### src/rtl/axis_sha3_stream_arbiter_if.sv
// AXI-Stream bundle around the SHA3 input arbiter.
//  s_* : N_SRC requester lanes, packed side by side (lane i at [i*W +: W])
//  m_* : single stream toward the SHA3 receiver/core
// Modports:
//  slave  : arbiter view (consumes s_*, m_tready; produces s_tready, m_*)
//  master : environment view (requesters plus downstream sink)
interface axis_sha3_stream_arbiter_if #(
  parameter int N_SRC      = 4,
  parameter int DATA_WIDTH = 16,
  parameter int DEST_WIDTH = 8,
  parameter int USER_WIDTH = 2
);
  logic [N_SRC*DATA_WIDTH-1:0] s_tdata;
  logic [N_SRC-1:0]            s_tvalid;
  logic [N_SRC-1:0]            s_tlast;
  logic [N_SRC-1:0]            s_tid;
  logic [N_SRC*USER_WIDTH-1:0] s_tuser;
  logic [N_SRC*DEST_WIDTH-1:0] s_tdest;
  logic [N_SRC-1:0]            s_tready;

  logic [DATA_WIDTH-1:0]       m_tdata;
  logic                        m_tvalid;
  logic                        m_tlast;
  logic                        m_tid;
  logic [USER_WIDTH-1:0]       m_tuser;
  logic [DEST_WIDTH-1:0]       m_tdest;
  logic                        m_tready;

  modport slave (
    input  s_tdata, s_tvalid, s_tlast, s_tid, s_tuser, s_tdest, m_tready,
    output s_tready, m_tdata, m_tvalid, m_tlast, m_tid, m_tuser, m_tdest
  );

  modport master (
    output s_tdata, s_tvalid, s_tlast, s_tid, s_tuser, s_tdest, m_tready,
    input  s_tready, m_tdata, m_tvalid, m_tlast, m_tid, m_tuser, m_tdest
  );
endinterface

### src/rtl/axis_sha3_stream_arbiter.sv
// Packet-granular round-robin arbiter sharing the SHA3 core's single
// AXI-Stream input among N_SRC requesters. A granted source owns the
// master port until its TLAST beat handshakes. TUSER (SHA type) and TDEST
// are latched at grant time and held for the whole packet.
// Ports:
//  ACLK       clock
//  ARESETn    synchronous active-low reset
//  axis       stream bundle (slave modport): s_* requester lanes, m_* output
//  grant      one-hot current owner, 0 when idle
//  busy       1 while a packet is in progress
//  pkt_beats  beats accepted in the current/last packet (saturating)
module axis_sha3_stream_arbiter #(
  parameter int N_SRC      = 4,
  parameter int DATA_WIDTH = 16,
  parameter int DEST_WIDTH = 8,
  parameter int USER_WIDTH = 2,
  parameter int CNT_WIDTH  = 16
) (
  input  logic                          ACLK,
  input  logic                          ARESETn,
  axis_sha3_stream_arbiter_if.slave     axis,
  output logic [N_SRC-1:0]              grant,
  output logic                          busy,
  output logic [CNT_WIDTH-1:0]          pkt_beats
);

  localparam int PTR_W = (N_SRC > 1) ? $clog2(N_SRC) : 1;

  typedef enum logic {IDLE, BUSY} state_t;

  state_t           state;
  logic [PTR_W-1:0] ptr;       // last served port; scan starts at ptr+1
  logic [PTR_W-1:0] gidx;      // binary index of the granted port
  logic [PTR_W-1:0] win_idx;
  logic             win_found;
  logic             hs;
  logic             g_last;

  // Round-robin pick: first valid requester after ptr, wrapping modulo N_SRC.
  always_comb begin
    logic [PTR_W-1:0] cand;
    win_found = 1'b0;
    win_idx   = '0;
    cand      = '0;
    for (int unsigned k = 1; k <= N_SRC; k++) begin
      cand = PTR_W'((32'(ptr) + k) % 32'(N_SRC));
      if (!win_found && axis.s_tvalid[cand]) begin
        win_found = 1'b1;
        win_idx   = cand;
      end
    end
  end

  // Zero-latency pass-through of the granted lane; nothing moves while idle.
  always_comb begin
    axis.s_tready = '0;
    axis.m_tdata  = '0;
    axis.m_tvalid = 1'b0;
    axis.m_tlast  = 1'b0;
    axis.m_tid    = 1'b0;
    if (state == BUSY) begin
      axis.m_tdata        = axis.s_tdata[gidx*DATA_WIDTH +: DATA_WIDTH];
      axis.m_tvalid       = axis.s_tvalid[gidx];
      axis.m_tlast        = axis.s_tlast[gidx];
      axis.m_tid          = axis.s_tid[gidx];
      axis.s_tready[gidx] = axis.m_tready;
    end
  end

  assign g_last = axis.s_tlast[gidx];
  assign hs     = (state == BUSY) && axis.s_tvalid[gidx] && axis.m_tready;

  always_ff @(posedge ACLK) begin
    if (!ARESETn) begin
      state        <= IDLE;
      grant        <= '0;
      busy         <= 1'b0;
      pkt_beats    <= '0;
      ptr          <= PTR_W'(N_SRC - 1);
      gidx         <= '0;
      axis.m_tuser <= '0;
      axis.m_tdest <= '0;
    end else begin
      case (state)
        IDLE: begin
          if (win_found) begin
            grant        <= {{(N_SRC-1){1'b0}}, 1'b1} << win_idx;
            gidx         <= win_idx;
            axis.m_tuser <= axis.s_tuser[win_idx*USER_WIDTH +: USER_WIDTH];
            axis.m_tdest <= axis.s_tdest[win_idx*DEST_WIDTH +: DEST_WIDTH];
            pkt_beats    <= '0;
            busy         <= 1'b1;
            state        <= BUSY;
          end
        end
        BUSY: begin
          if (hs) begin
            if (pkt_beats != '1) begin
              pkt_beats <= pkt_beats + 1'b1;
            end
            if (g_last) begin
              ptr   <= gidx;
              grant <= '0;
              busy  <= 1'b0;
              state <= IDLE;
            end
          end
        end
        default: state <= IDLE;
      endcase
    end
  end

endmodule

### src/flat_wrapper.sv
// flat-port wrapper written by rule: the top's interface ports become plain ports
module axis_sha3_stream_arbiter_flat 
#(
  parameter int N_SRC      = 4,
  parameter int DATA_WIDTH = 16,
  parameter int DEST_WIDTH = 8,
  parameter int USER_WIDTH = 2,
  parameter int CNT_WIDTH  = 16
)
  (ACLK, ARESETn, grant, busy, pkt_beats, axis_s_tdata, axis_s_tvalid, axis_s_tlast, axis_s_tid, axis_s_tuser, axis_s_tdest, axis_m_tready, axis_s_tready, axis_m_tdata, axis_m_tvalid, axis_m_tlast, axis_m_tid, axis_m_tuser, axis_m_tdest);
  axis_sha3_stream_arbiter_if #(.N_SRC(N_SRC), .DATA_WIDTH(DATA_WIDTH), .DEST_WIDTH(DEST_WIDTH), .USER_WIDTH(USER_WIDTH)) axis_i ();
  input  logic ACLK;
  input  logic ARESETn;
  output logic [N_SRC-1:0] grant;
  output logic busy;
  output logic [CNT_WIDTH-1:0] pkt_beats;
  input wire logic [$bits(axis_i.s_tdata)-1:0] axis_s_tdata;
  input wire logic [$bits(axis_i.s_tvalid)-1:0] axis_s_tvalid;
  input wire logic [$bits(axis_i.s_tlast)-1:0] axis_s_tlast;
  input wire logic [$bits(axis_i.s_tid)-1:0] axis_s_tid;
  input wire logic [$bits(axis_i.s_tuser)-1:0] axis_s_tuser;
  input wire logic [$bits(axis_i.s_tdest)-1:0] axis_s_tdest;
  input wire logic [$bits(axis_i.m_tready)-1:0] axis_m_tready;
  output wire logic [$bits(axis_i.s_tready)-1:0] axis_s_tready;
  output wire logic [$bits(axis_i.m_tdata)-1:0] axis_m_tdata;
  output wire logic [$bits(axis_i.m_tvalid)-1:0] axis_m_tvalid;
  output wire logic [$bits(axis_i.m_tlast)-1:0] axis_m_tlast;
  output wire logic [$bits(axis_i.m_tid)-1:0] axis_m_tid;
  output wire logic [$bits(axis_i.m_tuser)-1:0] axis_m_tuser;
  output wire logic [$bits(axis_i.m_tdest)-1:0] axis_m_tdest;
  assign axis_i.s_tdata = axis_s_tdata;
  assign axis_i.s_tvalid = axis_s_tvalid;
  assign axis_i.s_tlast = axis_s_tlast;
  assign axis_i.s_tid = axis_s_tid;
  assign axis_i.s_tuser = axis_s_tuser;
  assign axis_i.s_tdest = axis_s_tdest;
  assign axis_i.m_tready = axis_m_tready;
  assign axis_s_tready = axis_i.s_tready;
  assign axis_m_tdata = axis_i.m_tdata;
  assign axis_m_tvalid = axis_i.m_tvalid;
  assign axis_m_tlast = axis_i.m_tlast;
  assign axis_m_tid = axis_i.m_tid;
  assign axis_m_tuser = axis_i.m_tuser;
  assign axis_m_tdest = axis_i.m_tdest;
  axis_sha3_stream_arbiter #(.N_SRC(N_SRC), .DATA_WIDTH(DATA_WIDTH), .DEST_WIDTH(DEST_WIDTH), .USER_WIDTH(USER_WIDTH), .CNT_WIDTH(CNT_WIDTH)) u_core (.ACLK(ACLK), .ARESETn(ARESETn), .axis(axis_i), .grant(grant), .busy(busy), .pkt_beats(pkt_beats));
endmodule
### config.mk
export PLATFORM = asap7
export DESIGN_NAME = axis_sha3_stream_arbiter_flat
export DESIGN_NICKNAME = d
export VERILOG_FILES = /design/src/rtl/axis_sha3_stream_arbiter_if.sv /design/src/rtl/axis_sha3_stream_arbiter.sv /design/src/flat_wrapper.sv
export SDC_FILE = /design/constraint.sdc
export NUM_CORES = 1
export LEC_CHECK = 0
export BUFFER_PORTS_ARGS = -buffer_cell BUFx4_ASAP7_75t_R
export CORE_UTILIZATION = 35
export CORNER = BC
export DETAILED_ROUTE_END_ITERATION = 6
export GPL_TIMING_DRIVEN = 0
export PLACE_DENSITY = 0.6
export SYNTH_ARGS = -nofsm -noshare
export SYNTH_HDL_FRONTEND = slang
export SYNTH_SLANG_ARGS = --single-unit
### constraint.sdc
# times in ps, capacitances in fF
create_clock -name ACLK -period 250 [get_ports ACLK]
set_input_delay 25 -clock ACLK [delete_from_list [all_inputs] [get_ports ACLK]]
set_output_delay 25 -clock ACLK [all_outputs]
set_load 5 [all_outputs]
==> results of run 1 <==
## tightest hold or removal path: stages
cell and delay (ps):
BUFx4 15, AO32x1 13, AO221x1 16
## cells by family after synthesis
logic type             count (synthesis)  share of synthesized area
buffers and inverters                 90                      0.115
DFF                                   36                      0.208
and+or+nand+nor                      191                      0.352
AOI/OAI and AO/OA                    143                      0.325
## cells in the mapped netlist (2+ instances only)
| cell | instances | share of area |
|---|---|---|
| NOR2x1 | 10 | 0.017 |
| AO32x1 | 12 | 0.028 |
| AO22x1 | 5 | 0.013 |
| BUFx6f | 3 | 0.0087 |
| OA21x2 | 19 | 0.038 |
| OR5x1 | 5 | 0.012 |
| DFFHQNx1 | 36 | 0.21 |
| OR4x1 | 18 | 0.036 |
| OR2x2 | 22 | 0.038 |
| BUFx2 | 30 | 0.043 |
| OA211x2 | 33 | 0.076 |
| AND3x1 | 32 | 0.055 |
| NOR3x1 | 3 | 0.0095 |
| AND2x2 | 59 | 0.10 |
| INVx1 | 45 | 0.039 |
| OR3x1 | 13 | 0.023 |
| AO221x1 | 7 | 0.020 |
| BUFx3 | 7 | 0.012 |
| AOI211x1 | 3 | 0.010 |
| AOI221x1 | 5 | 0.020 |
| AND4x1 | 9 | 0.018 |
| INVx2 | 2 | 0.0023 |
| NAND2x1 | 12 | 0.021 |
| AND5x1 | 7 | 0.016 |
| OAI21x1 | 5 | 0.012 |
| AO31x2 | 4 | 0.018 |
| AO21x1 | 49 | 0.085 |
## final cells by class
cell class | instances | share of cell area
inverters | 48 | 0.0302
plain buffers | 41 | 0.0558
repair buffers | 175 | 0.251
flip-flops and latches | 36 | 0.145
well taps | 88 | 0.0354
clock buffers | 7 | 0.0103
multi-input cells | 334 | 0.472
## routing by layer
layer	track usage	wire (µm)
M7	0	0
M5	0.0386	105
M3	0.178	694
M6	0	0
M2	0.203	564
M4	0.0451	177
## worst max path at each step
| stage | start | endpoint | slack [ps] | cells after the start |
|---|---|---|---|---|
| 3_5_place_dp | u_core.gidx[1] | axis_m_tdata[11] | 13 | 8 |
| 6_report | u_core.gidx[1] | axis_m_tdata[11] | 6 | 8 |
| 3_3_place_gp | u_core.gidx[1] | axis_m_tdata[11] | 12 | 8 |
| 2_1_floorplan | u_core.pkt_beats[0] | u_core.pkt_beats[10] | 42 | 8 |
| 5_1_grt | u_core.gidx[1] | axis_m_tdata[9] | -0.3 | 8 |
| 4_1_cts | u_core.gidx[1] | axis_m_tdata[10] | 0.8 | 8 |
## registers in the layout, summed over array words and instances, names as in the netlist
name / count
u_core.state: 1
u_core.busy: 1
u_core.grant: 4
u_core.gidx: 2
u_core.axis.m_tuser: 2
u_core.ptr: 2
u_core.axis.m_tdest: 8
u_core.pkt_beats: 16
## power breakdown
part,switching (mW),internal (mW),total (mW)
sequential,0.00576,0.233,0.239
combinational,0.175,0.219,0.394
clock,0.0749,0.0672,0.142
total,0.256,0.519,0.775
## timing repair
| item | in CTS | in global routing |
|---|---|---|
| setup buffers | 2 | 0 |
| endpoints found under the setup margin | 20 | 17 |
| gates cloned | 1 | 0 |
| resized for setup | 16 | 22 |
==> metrics.yaml, run 1 <==
synthesis:
  syn-num-nets: 579
  ys_seq_area_frac: 0.208
  ys_ff_latch: 36
  syn-cell-area_um2: 50.5
  synthArstFlopShare: 0
  ys_types: 32
  synth_ff_type: "DFFHQNx1"
  synth_warnings: 1
  avgSynthCellArea_um2: 0.110
  synth_cells: 460
cells_and_area:
  layout-drive-gt1-share: 0.569
  layoutNonFillerInstCount: 729
  fin_nets: 760
  final_cell_area_um2: 72.4
  regArea_um2: 10.5
  fillers: 827
  layout_common_cells: "BUFx4 (160), AND2x2 (59), AO21x1 (49)"
  layout_commonest_cell: "BUFx4"
  final_core_util: 0.511
  areaGrowthSynthToFinish_pct: 43.4
  diodes: 0
  multi_input_area_um2: 34.2
global_route:
  grt_pass1_vias: 4964
  track_usage: 0.0949
  grt_pass1_wl_mm: 2.41
  grt_max_degree: 20
  grt-ovfl-total: 0
sta:
  timing.hold.ws_ps: 14.7
  fin_crit_sh: 0.978
  relSlewSlack: 0.820
  setup_tns_ps: 0
  hold_viol_final: 0
  fmax_ghz: 4.09
  finClkSkew_ps: 2.84
  tightest_slew_ps: 57.5
  fin_ws_ps: 5.62
  finalSetupViolations: 0
  rsz0062_at_grt: "true"
  fin_crit_ps: 244
  drv_slew: 0
place:
  pre_cts_slack_ps: 13.3
  port_buffers: 172
  place_inst: 720
  place_area_um2: 70.6
  dp_hpwl_mm: 1.24
  place.gp.congestion: 0.553
drt:
  drt-total-wl_mm: 1.54
  ant_nets: 0
  drc_errors: 0
  vias_per_cell: 6.90
  wl_per_cell_um: 2.11
  initialDrtViolationCount: 152
  vias: 5032
  first_pass_iters: 3
die:
  start_util: 0.356
  std_cell_rows: 44
  die-width_um: 14.0
  die_area_um2: 196
  core_um2: 142
  ios: 173
  dieHeight_um: 14.0
cts:
  root_buffer: "BUFx4"
  cts.sinks: 36
  cts-buffers-inserted: 5
  clkLatencyLatePin_ps: 42
  cts.path.max_buffers: 2
  clk_pin_slew_ps: 18
  hold_buffers: 0
  cts_tree: "built"
  htree_levels: 2
worst_setup_path:
  worstPathRequired_ps: 225
  arrival_ps: 219
  r2r_start: "u_core.ptr[1]"
  startpoint_type: "flip-flop"
  path_common_cell: "BUFx6f"
  worst-path-buf-inv: 4
  worst_path_largest_cell_delay_ps: 40
  crit_fanout: 11
  r2r_end: "u_core.axis.m_tdest[3]"
  crit_slowest_cell: "DFFHQNx1"
  worst_r2r_path_depth: 7
  path_cells: "BUFx6f -> BUFx12f -> BUFx6f -> AND2x2 -> AO21x1 -> OR2x2 -> OA211x2 -> BUFx4f"
  cpLargestDelayFamily: "buffers and inverters"
  ff2ff_setup_slack_ps: 24
  endpoint_kind: "output port"
  path_class: "flip-flop to output port"
hold_path:
  worstHoldStart: "axis_s_tdest[15]"
  hold-path-cell-count: 3
  hold_path_end: "u_core.axis.m_tdest[7]"
  hp-class: "primary input to flip-flop"
pwr:
  finalPower_mw: 0.775
  p_leak_nw: 51.1
  vdd_drop_max_v: 0.00279
  power_density_nw_per_um2: 10700
run:
  cap_violations: 0
status:
  status: "finished clean"
Note: power is estimated with default switching activity, not from simulation.
==> inputs of run 2 (changes only) <==
--- a/config.mk
+++ b/config.mk
@@ -11,3 +11,2 @@
 export DETAILED_ROUTE_END_ITERATION = 6
-export GPL_TIMING_DRIVEN = 0
 export PLACE_DENSITY = 0.6
==> constraint.sdc (replaced) <==
# times in ps, capacitances in fF
create_clock -name ACLK -period 250 [get_ports ACLK]
set_input_delay 12.5 -clock ACLK [delete_from_list [all_inputs] [get_ports ACLK]]
set_output_delay 12.5 -clock ACLK [all_outputs]
set_load 0.5 [all_outputs]
==> run 2 against run 1 <==
Wire length is 3.3% lower. Critical path type unchanged. Critical path depth fell by 1. Combinational power down 16%. Largest cell class unchanged. Die area unchanged. Total power down 7.8%. Worst setup slack improved by 7.3 ps. Non-clock buffer count down 25. Flip-flop and latch count unchanged. Clock power about the same.
==> metrics.yaml, run 2 (same netlist as run 1, synthesis figures left out) <==
global_route:
  grt_max_degree: 40  # +100%
  grt_pass1_vias: 4809  # -3.1%
  grt_pass1_wl_mm: 2.31  # -4.0%
  grt-ovfl-total: 0  # unchanged
  track_usage: 0.0905  # -0.00444
cells_and_area:
  largest-register: "u_core.pkt_beats"
  diodes: 0  # unchanged
  layout_commonest_cell: "BUFx4"
  layout_common_cells: "BUFx4 (177), AND2x2 (59), AO21x1 (49)"
  fin_nets: 735  # -3.3%
  top_regs: "u_core.pkt_beats (16), u_core.axis.m_tdest (8), u_core.grant (4)"
  largest_reg_flops: 16  # unchanged
  areaGrowthSynthToFinish_pct: 37.7
  layout-drive-gt1-share: 0.554  # -0.0159
sta:
  finClkSkew_ps: 2.69  # -0.154 ps
  finalSetupViolations: 0  # unchanged
  relSlewSlack: 0.731  # -0.0897
  setup_tns_ps: 0  # unchanged
  timing.hold.ws_ps: 2.96  # -11.7 ps
  tightest_slew_ps: 86.2  # +28.7 ps
  fin_crit_ps: 237  # -7.30 ps
  rsz0062_at_grt: "false"
  hold_viol_final: 0  # unchanged
  drv_slew: 0  # unchanged
  fmax_ghz: 4.22  # +3.1%
  fin_crit_sh: 0.948  # -0.0292
place:
  place.gp.congestion: 0.539  # -2.5%
  dp_hpwl_mm: 1.16  # -6.3%
  port_buffers: 172  # unchanged
die:
  die-width_um: 14.0  # unchanged
  ios: 173  # unchanged
  start_util: 0.356  # unchanged
  core_um2: 142  # unchanged
  dieHeight_um: 14.0  # unchanged
  std_cell_rows: 44  # unchanged
  die_area_um2: 196  # unchanged
cts:
  cts-buffers-inserted: 5  # unchanged
  clk_pin_slew_ps: 17  # about the same
  htree_levels: 2  # unchanged
  hold_buffers: 0  # unchanged
  clkLatencyLatePin_ps: 42  # about the same
  root_buffer: "BUFx4"
  cts_tree: "built"
  cts.path.max_buffers: 2  # unchanged
  cts.sinks: 36  # unchanged
drt:
  wl_m2_um: 507  # -10%
  drt-total-wl_mm: 1.49  # -3.3%
  wl_per_cell_um: 2.12  # +0.12%
  drc_errors: 0  # unchanged
  ant_nets: 0  # unchanged
  initialDrtViolationCount: 141  # -7.2%
  m4_length_um: 176  # -0.56%
  dr_wl_m3_um: 687  # -1.0%
  vias_per_cell: 7.11  # +3.0%
  vias: 5003  # -0.58%
  first_pass_iters: 6  # +3
pwr:
  p_leak_nw: 47.5  # -7.2%
  vdd_drop_max_v: 0.00284  # +1.6%
  power_density_nw_per_um2: 10300  # -4.0%
worst_setup_path:
  endpoint_kind: "output port"
  worstPathRequired_ps: 238  # +12 ps
  path_class: "flip-flop to output port"
  startpoint_type: "flip-flop"
  crit_fanout: 16  # +5
  arrival_ps: 225  # +5 ps
run:
  cap_violations: 0  # unchanged
status:
  status: "finished clean"
hold_path:
  hp-class: "primary input to flip-flop"
-- run 2: cell count changes in the layout (fill, tap and decap cells not counted), moves of 2 or more --
cell | before | now
BUFx3 | 10 | 18
BUFx12f | 2 | 0
BUFx6f | 10 | 1
BUFx2 | 23 | 0
BUFx4f | 18 | 2
BUFx4 | 160 | 177
-- run 2: layout make-up --
| class | instances | area [µm²] |
|---|---|---|
| fillers | 790 | 72.3 |
| multi-input cells | 334 | 34.2 |
| repair buffers | 191 | 19.3 |
| flip-flops and latches | 36 | 10.5 |
| well taps | 88 | 2.57 |
| inverters | 48 | 2.22 |
| clock buffers | 7 | 0.744 |
-- run 2: through the flow --
step	power, mW	setup slack, ps	util	instance area, µm²	instances
finish	0.714	12.9	0.490	69.5	704
global placement	0.573	27.9	0.481	68.2	692
detailed placement	0.575	22.8	0.481	68.2	692
floorplan	0.451	42.5	-	50.5	460
global route	0.737	6.96	0.490	69.5	704
CTS	0.713	1.45	0.487	69.0	699
-- run 2: power by group --
group          internal [mW]  switching, mW
sequential             0.233        0.00632
combinational          0.204          0.127
clock                 0.0673         0.0762
total                  0.505          0.210
-- run 2: final timing paths --
path | cells after the start | end | startpoint | slack [ps]
worst max register to register | 5 | u_core.axis.m_tuser[0] | u_core.ptr[1] | 27
worst min register to register | 2 | u_core.pkt_beats[14] | u_core.pkt_beats[14] | 50
worst min-delay path | 3 | u_core.axis.m_tdest[2] | axis_s_tdest[10] | 3
worst max-delay path | 7 | axis_m_tdata[4] | u_core.gidx[1] | 13
-- run 2: repair_timing --
action | in CTS | in global routing
resized for setup | 3 | 0
endpoints found under the setup margin | 17 | 10
setup buffers | 0 | 5
-- run 2: layer usage --
layer,track usage,share of wire,vias to the layer above
M1,-,-,1975
M2,0.185,0.34,2545
M3,0.172,0.46,360
M4,0.0445,0.12,121
M5,0.0429,0.079,2
M6,0,0,0
M7,0,0,-
-- run 2: critical path: stages, from the launching register on --
cell      delay, ps
DFFHQNx2         48
BUFx6f           18
BUFx3            21
AND2x2           20
AO21x1           15
OR2x2            15
OA211x2          25
BUFx4            18
==> inputs of run 3 (changes only) <==
==> constraint.sdc (replaced) <==
# times in ps, capacitances in fF
create_clock -name ACLK -period 250 [get_ports ACLK]
set_input_delay 0 -clock ACLK [delete_from_list [all_inputs] [get_ports ACLK]]
set_output_delay 0 -clock ACLK [all_outputs]
set_load 0.5 [all_outputs]
==> run 3 against run 2 <==
Final cell count rose by 2.8%. Clock skew rose by 0.58 ps. Utilization grew 1.2 points. Clock power up 33%.
==> metrics.yaml, run 3 (same netlist as run 1, synthesis figures left out) <==
worst_setup_path:
  ff2ff_setup_slack_ps: 9  # -18 ps
  cp-endpoint: "u_core.axis.m_tdest[4]"
  crit_fanout: 19  # +3
  worstPathRequired_ps: 286  # +48 ps
  endpoint_kind: "flip-flop"
  path_class: "flip-flop to flip-flop"
  r2r_end: "u_core.axis.m_tdest[4]"
  worst_r2r_path_depth: 7  # +2
  critPathLaunch: "u_core.ptr[1]"
  arrival_ps: 277  # +52 ps
  startpoint_type: "flip-flop"
  r2r_start: "u_core.ptr[1]"
cells_and_area:
  diodes: 0  # unchanged
  largest_reg_flops: 16  # unchanged
  largest-register: "u_core.pkt_beats"
  areaGrowthSynthToFinish_pct: 41.1
  final_cell_area_um2: 71.3  # +2.5%
  fin_nets: 754  # +2.6%
  multi_input_area_um2: 34.2  # unchanged
  layout_common_cells: "BUFx4 (177), AND2x2 (59), AO21x1 (49)"
  layoutNonFillerInstCount: 724  # +2.8%
  layout_commonest_cell: "BUFx4"
  layout-drive-gt1-share: 0.568  # +0.0140
  regArea_um2: 10.5  # unchanged
  fillers: 815  # +3.2%
  top_regs: "u_core.pkt_beats (16), u_core.axis.m_tdest (8), u_core.grant (4)"
sta:
  finalSetupViolations: 0  # unchanged
  fin_crit_sh: 0.964  # +0.0155
  relSlewSlack: 0.719  # -0.0114
  drv_slew: 0  # unchanged
  finClkSkew_ps: 3.27  # +0.578 ps
  hold_viol_final: 0  # unchanged
  fin_crit_ps: 241  # +3.87 ps
  fmax_ghz: 4.15  # -1.6%
  tightest_slew_ps: 89.9  # +3.65 ps
  rsz0062_at_grt: "false"
  setup_tns_ps: 0  # unchanged
status:
  status: "finished clean"
drt:
  wl_m2_um: 533  # +5.1%
  drc_errors: 0  # unchanged
  drt-total-wl_mm: 1.49  # about the same
  wl_per_cell_um: 2.06  # -2.7%
  first_pass_iters: 3  # -3
  m4_length_um: 151  # -14%
  dr_wl_m3_um: 699  # +1.7%
  ant_nets: 0  # unchanged
  initialDrtViolationCount: 150  # +6.4%
  vias: 5058  # +1.1%
  vias_per_cell: 6.99  # -1.7%
die:
  ios: 173  # unchanged
  start_util: 0.356  # unchanged
  dieHeight_um: 14.0  # unchanged
  die_area_um2: 196  # unchanged
  core_um2: 142  # unchanged
  std_cell_rows: 44  # unchanged
  die-width_um: 14.0  # unchanged
pwr:
  p_leak_nw: 48.7  # +2.6%
  pwr-share-seq: 0.311  # -0.024
  p_int_mw: 0.555  # +10%
  p_comb_frac: 0.441  # -0.023
  vdd_drop_max_v: 0.00279  # -1.9%
  p_clk_frac: 0.247  # +0.046
  power_density_nw_per_um2: 10800  # +5.2%
  swShare: 0.279  # -0.0140
  p_sw_mw: 0.215  # +2.7%
cts:
  cts.sinks: 36  # unchanged
  clk_pin_slew_ps: 18  # about the same
  clkLatencyLatePin_ps: 43  # about the same
  cts-buffers-inserted: 5  # unchanged
  cts_tree: "built"
  root_buffer: "BUFx4"
  cts.path.max_buffers: 2  # unchanged
  htree_levels: 2  # unchanged
place:
  place_inst: 692  # unchanged
  port_buffers: 172  # unchanged
  dp_hpwl_mm: 1.16  # -0.75%
  place.gp.congestion: 0.554  # +2.8%
  place_area_um2: 68.3  # about the same
run:
  cap_violations: 0  # unchanged
global_route:
  grt_pass1_wl_mm: 2.38  # +2.9%
  grt-ovfl-total: 0  # unchanged
  grt_max_degree: 40  # unchanged
  track_usage: 0.0927  # +0.00220
  grt_pass1_vias: 4942  # +2.8%
hold_path:
  hp-class: "primary input to flip-flop"
==> run 3: timing repair <==
item / in CTS / in global routing
endpoints found under the setup margin: 17 / 16
hold endpoints to repair: 21 / 0
setup buffers: 0 / 3
gates cloned: 0 / 0
gates resized for setup: 4 / 1
hold buffers: 21 / 0
==> run 3: final cells by class <==
class,count,share of cell area
multi-input combinational,334,0.480
timing repair buffer,210,0.290
inverter,48,0.0313
clock buffer,8,0.0153
tap,88,0.0360
sequential,36,0.148
==> run 3: power groups by stage <==
stage | sequential [mW] | combinational, mW | clock (mW)
finish | 0.240 | 0.340 | 0.191
global route | 0.241 | 0.354 | 0.200
detailed placement | 0.248 | 0.326 | 0
CTS | 0.241 | 0.338 | 0.193
global placement | 0.248 | 0.324 | 0
floorplan | 0.246 | 0.206 | 0
==> run 3: how the worst min path moves through the flow <==
stage,from,end,slack [ps],cells past startpoint
after floorplan,axis_s_tdest[8],u_core.axis.m_tdest[0],17,2
after detailed placement,axis_s_tuser[2],u_core.axis.m_tuser[0],35,3
after global routing,ARESETn,u_core.ptr[0],2,3
after CTS,ARESETn,u_core.ptr[0],0.3,3
after global placement,axis_s_tuser[2],u_core.axis.m_tuser[0],35,3
final,ARESETn,u_core.ptr[0],5,3
==> run 3: metrics by stage <==
step | setup WS, ps | power (mW) | hold slack [ps] | utilization
finish | 9.05 | 0.771 | 4.65 | 0.503
global route | 0.593 | 0.794 | 2.25 | 0.503
CTS | 3.04 | 0.772 | 0.305 | 0.501
detailed placement | 18.9 | 0.574 | 35.2 | 0.482
global placement | 22.3 | 0.572 | 35.4 | 0.482
floorplan | 42.5 | 0.451 | 17.3 | -
==> run 3: worst max-delay path: stages, from the launching register on <==
cell,delay [ps]
DFFHQNx1,52
INVx2,24
AO21x1,39
AO221x1,29
BUFx3,23
AO32x1,24
AO221x1,22
BUFx2,14
==> run 3: routing by layer <==
metal | vias to the layer above | GRT usage | part of all wire
M3 | 321 | 0.182 | 0.47
M4 | 122 | 0.0423 | 0.10
M7 | - | 0 | 0
M2 | 2601 | 0.189 | 0.36
M6 | 0 | 0 | 0
M5 | 0 | 0.0390 | 0.072
M1 | 2014 | - | -
